==> config.mk <==
export PLATFORM = ihp-sg13g2
export DESIGN_NAME = volt_code_gen
export DESIGN_NICKNAME = d
export VERILOG_FILES = /design/src/rtl/volt_code_gen.sv
export SDC_FILE = /design/constraint.sdc
export NUM_CORES = 1
export LEC_CHECK = 0
export BUFFER_PORTS_ARGS = -buffer_cell sg13g2_buf_4
export CORE_MARGIN = 20
export CORE_UTILIZATION = 45
export CTS_BUF_LIST = sg13g2_buf_16
export DETAILED_ROUTE_END_ITERATION = 6
export GPL_ROUTABILITY_DRIVEN = 0
export PLACE_DENSITY_LB_ADDON = 0.3
export REMOVE_ABC_BUFFERS = 1
export SYNTH_ARGS = -nofsm -noshare
export SYNTH_HDL_FRONTEND = slang
export SYNTH_SLANG_ARGS = --single-unit
==> constraint.sdc <==
create_clock -name clk -period 6.57 [get_ports clk]
set_input_delay 0 -clock clk [delete_from_list [all_inputs] [get_ports clk]]
set_output_delay 0 -clock clk [all_outputs]
set_load 0.05 [all_outputs]
==> src/rtl/volt_code_gen.sv <==
// Signed BCD voltage (0.1 mV units) to 16-bit two's-complement converter code.
// Define VOLT_CODE_ROUND_EN to round half up in the gain multiply; the default build truncates.
module volt_code_gen #(
  parameter int unsigned SCALE_K = 42950
) (
  input  logic        clk,
  input  logic        ad_reset,
  input  logic        in_valid,
  output logic        in_ready,
  input  logic [7:0]  in_sig,
  input  logic [19:0] in_dec,
  output logic        out_valid,
  input  logic        out_ready,
  output logic [15:0] out_code,
  output logic        out_sat,
  output logic        out_err
);

  typedef enum logic [2:0] {IDLE, CONV, MUL, SIGN, DONE} state_t;

  localparam logic [7:0] SIG_POS = 8'd43;
  localparam logic [7:0] SIG_NEG = 8'd45;

`ifdef VOLT_CODE_ROUND_EN
  localparam logic [32:0] RND = 33'd32768;
`else
  localparam logic [32:0] RND = 33'd0;
`endif

  state_t      state_q, state_d;
  logic [2:0]  cnt_q, cnt_d;
  logic        neg_q, neg_d;
  logic [19:0] dec_q, dec_d;
  logic [16:0] acc_q, acc_d;
  logic        err_q, err_d;
  logic [16:0] mag_q, mag_d;
  logic [15:0] code_q, code_d;
  logic        sat_q, sat_d;
  logic        oerr_q, oerr_d;

  logic [3:0]  digit;
  logic [32:0] prod;

  assign digit = dec_q[19:16];
  assign prod  = 33'(acc_q) * 33'(SCALE_K) + RND;

  always_comb begin
    state_d = state_q;
    cnt_d   = cnt_q;
    neg_d   = neg_q;
    dec_d   = dec_q;
    acc_d   = acc_q;
    err_d   = err_q;
    mag_d   = mag_q;
    code_d  = code_q;
    sat_d   = sat_q;
    oerr_d  = oerr_q;
    case (state_q)
      IDLE: if (in_valid) begin
        state_d = CONV;
        cnt_d   = 3'd0;
        neg_d   = (in_sig == SIG_NEG);
        dec_d   = in_dec;
        acc_d   = 17'd0;
        err_d   = (in_sig != SIG_POS) && (in_sig != SIG_NEG);
      end
      CONV: begin
        // Bad digits still accumulate so latency never depends on the input.
        acc_d = 17'(acc_q * 17'd10 + 17'(digit));
        err_d = err_q | (digit > 4'd9);
        dec_d = {dec_q[15:0], 4'h0};
        cnt_d = cnt_q + 3'd1;
        if (cnt_q == 3'd4) state_d = MUL;
      end
      MUL: begin
        mag_d   = prod[32:16];
        state_d = SIGN;
      end
      SIGN: begin
        state_d = DONE;
        oerr_d  = err_q;
        sat_d   = 1'b0;
        if (err_q)                          code_d = 16'h0000;
        else if (!neg_q && mag_q > 17'd32767) begin
          code_d = 16'h7FFF;
          sat_d  = 1'b1;
        end
        else if (neg_q && mag_q >= 17'd32768) code_d = 16'h8000;
        else if (neg_q)                     code_d = 16'h0000 - mag_q[15:0];
        else                                code_d = mag_q[15:0];
      end
      DONE: if (out_ready) state_d = IDLE;
      default: state_d = IDLE;
    endcase
  end

  always_ff @(posedge clk) begin
    if (ad_reset) begin
      state_q <= IDLE;
      cnt_q   <= 3'd0;
      neg_q   <= 1'b0;
      dec_q   <= 20'd0;
      acc_q   <= 17'd0;
      err_q   <= 1'b0;
      mag_q   <= 17'd0;
      code_q  <= 16'h0000;
      sat_q   <= 1'b0;
      oerr_q  <= 1'b0;
    end else begin
      state_q <= state_d;
      cnt_q   <= cnt_d;
      neg_q   <= neg_d;
      dec_q   <= dec_d;
      acc_q   <= acc_d;
      err_q   <= err_d;
      mag_q   <= mag_d;
      code_q  <= code_d;
      sat_q   <= sat_d;
      oerr_q  <= oerr_d;
    end
  end

  assign in_ready  = (state_q == IDLE);
  assign out_valid = (state_q == DONE);
  assign out_code  = code_q;
  assign out_sat   = sat_q;
  assign out_err   = oerr_q;

endmodule
==> out/metrics.yaml, run 1 <==
run_status:
  status: "finished, violations left"
  failed_checks: "fanout limit"
clocking:
  htreeDepth: 4
  cts.sinks: 80
  clock_path_buffers: 2
  clock_latency_ns: 0.22
  root_buffer: "buf_16"
  cts_setup_buffers: 0
  cts_inserted_buffers: 17
  cts_tree: "done"
  clkSlewWorstSetupHoldPaths_ns: 0.02
timing:
  slew_headroom_pct: 68.3
  finClkSkew_ns: 0.00758
  hold_viol_final: 0
  fin_crit_sh_pct: 67.2
  final-setup-viol-count: 0
  worst_pin_slew_ns: 0.795
  period_needed_ns: 4.41
  fmax_mhz: 227
  rsz0062_at_grt: "no"
  setup_tns_ns: 0
  worst_slack_ns: 2.16
  fanout_violations: 1
  drv_slew: 0
worst_setup_path:
  slowest_stage: "xor2_1"
  crit_required_ns: 6.66
  critical_path.top_delay_family: "XOR/XNOR gates"
  critical_path.cell_chain: "buf_1 > buf_1 > buf_1 > nor2b_1 > a21oi_1 > xnor2_1 > xnor2_1 > mux2_1 > nor4_1 > nand3_1 > xnor2_1 > xor2_1 > xor2_1 > and2_2 > and3_2 > nand4_1 > nand3_1 > nand3_1 > a21o_1 > a21oi_2"
  worstPathMaxFanout: 8
  max_stage_delay_ns: 0.33
  worst_setup_path_end_kind: "flop"
  worstSetupStartpointType: "flop"
  crit_arrival_ns: 4.51
  cp_num_buf_inv: 3
  crit_type: "reg2reg"
die:
  die_area_um2: 78300
  initial_utilization_pct: 46.1
  die_w_um: 280
  num_tap_cells: 0
  floorplan.io_pins: 52
  rows: 62
  core-area_um2: 56100
  fp.dieH_um: 280
route:
  dr_total_vias: 15677
  drc: 0
  detail_route.first_pass.iterations: 5
  antenna_left: 0
  routed_wirelength_mm: 62.0
  avgRoutedWirePerCell_um: 27.1
  vias_per_cell: 6.87
  first_iter_violations: 1234
grt:
  grt_usage_pct: 10.2
  grt_max_degree: 17
  grt_overflow: 0
  grt_pass1_wl_mm: 95.9
  antenna_found_initial: 0
  grt_pass1_vias: 14469
finish:
  final_area_um2: 26700
  drive_above_1_share_pct: 3.81
  nNetsFinal: 2317
  final_cell_count_no_fill: 2283
  areaGrowthSynthToFinish_pct: 3.27
  num_antenna_cells: 0
place:
  dpl-instance-area_um2: 25900
  pre_cts_ws_ns: 2.27
  dp_cells: 2260
  port_buffers: 51
  hpwl_mm: 51.6
yosys:
  ys_warn_count: 1
  netlist_area_um2: 25900
  yosys-top-cells-area: "dfrbpq_1 15%, xnor2_1 12%, o21ai_1 7.6%, nor2_1 6.3%, a21oi_1 5.5%"
  syn_inst: 2236
  synth_most_common_cell: "nor2_1"
  synthDistinctLibCells: 39
  yosysTopAreaCellShare_pct: 15.1
  avgSynthCellArea_um2: 11.6
  ys_ff_latch: 80
  yosys.area.top_type: "dfrbpq_1"
  synth_flop_cell: "dfrbpq_1"
  ys_seq_area_share_pct: 15.1
  synthTopCellsByCount: "224 x nor2_1, 217 x o21ai_1, 216 x xnor2_1"
power:
  ir_worst_vdd_v: 0.00395
  powerDensity_nw_per_um2: 53.7
  leakagePower_nw: 1940
job:
  drv_cap: 0
hold_path:
  min_path_type: "in2reg"
## worst paths after layout
check	from	endpoint	slack (ns)	cells past startpoint
worst max-delay path	acc_q[10]$_SDFFE_PP0P_	mag_q[10]$_SDFFE_PP0P_	2.16	20
worst min-delay path	in_sig[1]	neg_q$_SDFFE_PP0P_	0.03	4
worst min register to register	out_err$_SDFFE_PP0P_	out_err$_SDFFE_PP0P_	0.31	2
worst max register to register	acc_q[10]$_SDFFE_PP0P_	mag_q[10]$_SDFFE_PP0P_	2.16	20
## logic make-up (layout without fill, tap and decap cells)
logic type | count (synthesis) | in the layout | share of synthesized area (%)
AOI/OAI and AO/OA | 570 | 570 | 22.5
xor gates and xnor gates | 291 | 291 | 16.3
buffers and inverters | 332 | 300 | 11.1
DFF | 80 | 80 | 15.1
muxes | 61 | 61 | 4.28
other | 1 | 80 | 0.0280
and+or+nand+nor | 901 | 901 | 30.6
## power by group
part           internal (mW)  switching [mW]
Combinational         0.0829           0.130
Clock                  0.373           0.163
Sequential             0.676         0.00819
Total                   1.13           0.302
## worst min-delay path, cell delays in order
cell     delay, ns
buf_4         0.07
nor4_1        0.05
a21oi_1       0.05
nor2_1        0.04
## through the flow
step | hold WS [ns] | power, mW | util [%]
floorplan | 0.0499 | 0.832 | -
global placement | 0.181 | 0.891 | 46.1
detailed placement | 0.184 | 0.896 | 46.1
CTS | 0.00447 | 1.44 | 47.6
global route | 0.0228 | 1.48 | 47.6
finish | 0.0251 | 1.44 | 47.6
## cells in the final DEF, fill, tap and decap left out, types with 48 or more instances in the layout
cell / count
a21o_1: 58
a21oi_1: 158
a221oi_1: 48
a22oi_1: 81
and2_1: 62
buf_1: 173
buf_4: 51
dfrbpq_1: 80
inv_1: 53
mux2_1: 61
nand2_1: 174
nand2b_1: 51
nand3_1: 81
nor2_1: 224
nor3_1: 88
o21ai_1: 217
tiehi: 80
xnor2_1: 216
xor2_1: 75
## timing repair
action	4_1_cts	5_1_grt
setup endpoints to repair	0	0
hold endpoints to repair	8	0
hold buffers	6	0
resized for setup	0	0
## layer usage
| layer | GRT usage, % | wire [um] | vias up |
|---|---|---|---|
| Metal1 | - | - | 7731 |
| Metal2 | 24.9 | 29800 | 7191 |
| Metal3 | 16.2 | 27500 | 729 |
| Metal4 | 0.363 | 4430 | 26 |
| Metal5 | 0.0663 | 255 | - |
## layout make-up
type | count | area, um^2
multi-input combinational | 1823 | 19100
inverter | 53 | 288
fill | 3522 | 29400
timing repair buffer | 230 | 2090
tie | 80 | 581
sequential | 80 | 3920
clock buffer | 17 | 771
## state kept, by name (all words and copies together), names as in the netlist
signal and count:
err_q 1, out_err 1, acc_q 17, out_code 16, state_q 3, mag_q 17, cnt_q 3, dec_q 20
out_sat 1, neg_q 1
Note: power is estimated with default switching activity, not from simulation.
==> run 2: changes to the inputs <==
ABC_AREA = 1   (was unset)
clock period = 4.5 ns   (was 6.57 ns; I/O delays follow)
==> run 2 against run 1 <==
Compared with the run above:
- the flow still finishes with violations (fanout limit)
- die area is 21% lower
- register-to-register slack worse by 0.95 ns
- wire length is 39% lower
- cell count is 16% lower
- critical endpoint is now mag_q[16]$_SDFFE_PP0P_
==> out/metrics.yaml, run 2 <==
yosys:
  ys_warn_count: 1  # unchanged
  synth_most_common_cell: "nand2_1"
  ys_ff_latch: 80  # unchanged
  ys_seq_area_share_pct: 19.9  # +4.7 points
  yosys.area.top_type: "dfrbpq_1"
  yosysTopAreaCellShare_pct: 19.9  # +4.7 points
  synthDistinctLibCells: 35  # -10%
  syn_inst: 1772  # -21%
  synth_flop_cell: "dfrbpq_1"
  avgSynthCellArea_um2: 11.1  # -3.9%
  synthTopCellsByCount: "322 x nand2_1, 206 x inv_1, 182 x a21oi_1"
  yosys-top-cells-area: "dfrbpq_1 20%, xnor2_1 12%, nand2_1 12%, a21oi_1 8.4%, nand3_1 6.3%"
  netlist_area_um2: 19700  # -24%
timing:
  period_needed_ns: 3.30  # -1.12 ns
  hold_viol_final: 0  # unchanged
  worst_pin_slew_ns: 0.352  # -0.443 ns
  slew_headroom_pct: 86.0  # +18 points
  drv_slew: 0  # unchanged
  holdWs_ns: 0.0693  # +0.0442 ns
  fmax_mhz: 303  # +34%
  finClkSkew_ns: 0.0120  # +0.00444 ns
  worst_slack_ns: 1.20  # -0.953 ns
  final-setup-viol-count: 0  # unchanged
  setup_tns_ns: 0  # unchanged
  fanout_violations: 1  # unchanged
  rsz0062_at_grt: "no"
  fin_crit_sh_pct: 73.2  # +6.1 points
worst_setup_path:
  worstPathMaxFanout: 8  # unchanged
  crit_type: "reg2reg"
  cp_num_buf_inv: 4  # +1
  timing.rr.end: "mag_q[16]$_SDFFE_PP0P_"
  ff2ff_setup_slack_ns: 1.20  # -0.95 ns
  max_stage_delay_ns: 0.30  # -0.03 ns
  path_depth: 28  # +40%
  worstReg2RegStart: "acc_q[8]$_SDFFE_PP0P_"
  critical_path.top_delay_family: "simple AND/OR/NAND/NOR gates"
  setup.worst_path.end: "mag_q[16]$_SDFFE_PP0P_"
  startpoint: "acc_q[8]$_SDFFE_PP0P_"
  cpMostUsedCell: "nand2_2"
  ff2ff_path_depth: 28  # +40%
  crit_required_ns: 4.59  # -2.07 ns
  slowest_stage: "dfrbpq_1"
  crit_arrival_ns: 3.38  # -1.13 ns
  worst_setup_path_end_kind: "flop"
  worstSetupStartpointType: "flop"
finish:
  drive_above_1_share_pct: 11.6  # +7.8 points
  areaGrowthSynthToFinish_pct: 8.04
  nNetsFinal: 1947  # -16%
  largest_reg_flops: 20  # unchanged
  final_common_cell: "nand2_1"
  utilization_pct: 50.0  # +2.4 points
  final_cell_mix: "322 x nand2_1, 206 x inv_1, 182 x a21oi_1"
  final_cell_count_no_fill: 1913  # -16%
  largest_register: "dec_q"
  reg_top3: "dec_q x20, acc_q x17, mag_q x17"
  final_area_um2: 21300  # -20%
  num_antenna_cells: 0  # unchanged
clocking:
  cts_inserted_buffers: 17  # unchanged
  cts.sinks: 80  # unchanged
  clock_latency_ns: 0.22  # about the same
  cts_resized: 0  # unchanged
  root_buffer: "buf_16"
  cts_tree: "done"
  clock_path_buffers: 2  # unchanged
  htreeDepth: 4  # unchanged
  clkSlewWorstSetupHoldPaths_ns: 0.02  # about the same
  cts_hold_buf: 11  # +5
  cts_setup_buffers: 0  # unchanged
route:
  routed_wirelength_mm: 37.6  # -39%
  vias_per_cell: 5.64  # -18%
  dr_total_vias: 10790  # -31%
  first_iter_violations: 486  # -61%
  antenna_left: 0  # unchanged
  avgRoutedWirePerCell_um: 19.7  # -28%
  detail_route.first_pass.iterations: 5  # unchanged
  drc: 0  # unchanged
grt:
  grt_usage_pct: 8.11  # -2.1 points
  antenna_found_initial: 0  # unchanged
  grt_overflow: 0  # unchanged
  grt_max_degree: 17  # unchanged
  grt_pass1_vias: 10747  # -26%
  grt_pass1_wl_mm: 61.4  # -36%
power:
  powerDensity_nw_per_um2: 110  # +100%
  ir_worst_vdd_v: 0.00849  # +110%
  leakagePower_nw: 1410  # -27%
  total_power_mw: 2.34  # +63%
run_status:
  failed_checks: "fanout limit"
  status: "finished, violations left"
die:
  core-area_um2: 42600  # -24%
  num_tap_cells: 0  # unchanged
  fp.dieH_um: 249  # -11%
  rows: 54  # -13%
  initial_utilization_pct: 46.3  # +0.15 points
  floorplan.io_pins: 52  # unchanged
  die_area_um2: 62200  # -21%
  die_w_um: 249  # -11%
place:
  pre_cts_ws_ns: 1.21  # -1.06 ns
  dp_cells: 1883  # -17%
  dpl-instance-area_um2: 20300  # -21%
  hpwl_mm: 31.9  # -38%
  port_buffers: 51  # unchanged
hold_path:
  min_path_type: "in2reg"
job:
  drv_cap: 0  # unchanged
## run 2: tightest hold or removal path: stages
cell	delay, ns
buf_4	0.06
nand2_1	0.04
o21ai_1	0.05
o21ai_1	0.08
a21oi_1	0.03
## run 2: kinds of logic (layout without fill, tap and decap cells)
group           count (synthesis)  in the layout  share of synthesized area [%]
buf+inv                       303            365                           12.2
compound gates                295            295                           14.2
xor+xnor                      231            231                           17.0
flops                          80             80                           19.9
simple gates                  862            862                           36.7
other cells                     1             80                         0.0368
## run 2: metal layers
metal / global-route usage, % / routed length, um / vias to the layer above
Metal1: - / - / 5845
Metal2: 20.2 / 20300 / 4771
Metal3: 12.9 / 16200 / 172
Metal4: 0.219 / 1110 / 2
Metal5: 0 / 13 / -
## run 2: worst min path at each step
stage	slack [ns]	startpoint	cells past startpoint	to
after global placement	0.15	ad_reset	2	out_code[2]$_SDFFE_PP0P_
after global routing	0.06	in_valid	4	state_q[0]$_SDFFE_PP0P_
after floorplan	0.05	ad_reset	1	acc_q[10]$_SDFFE_PP0P_
after CTS	0.005	in_dec[16]	3	dec_q[16]$_SDFFE_PP0P_
final	0.07	in_dec[12]	5	dec_q[12]$_SDFFE_PP0P_
after detailed placement	0.15	ad_reset	2	out_code[2]$_SDFFE_PP0P_
## run 2: final cells by class
cell class | instances | area (um^2)
fill | 2680 | 21300
clock buffer | 17 | 771
timing repair buffer | 119 | 1350
multi-input combinational | 1388 | 13400
tie | 80 | 581
inverter | 229 | 1300
sequential | 80 | 3920
## run 2: power breakdown
part	switching (mW)	internal [mW]
clock	0.232	0.544
combinational	0.316	0.188
sequential	0.0237	1.03
total	0.572	1.76
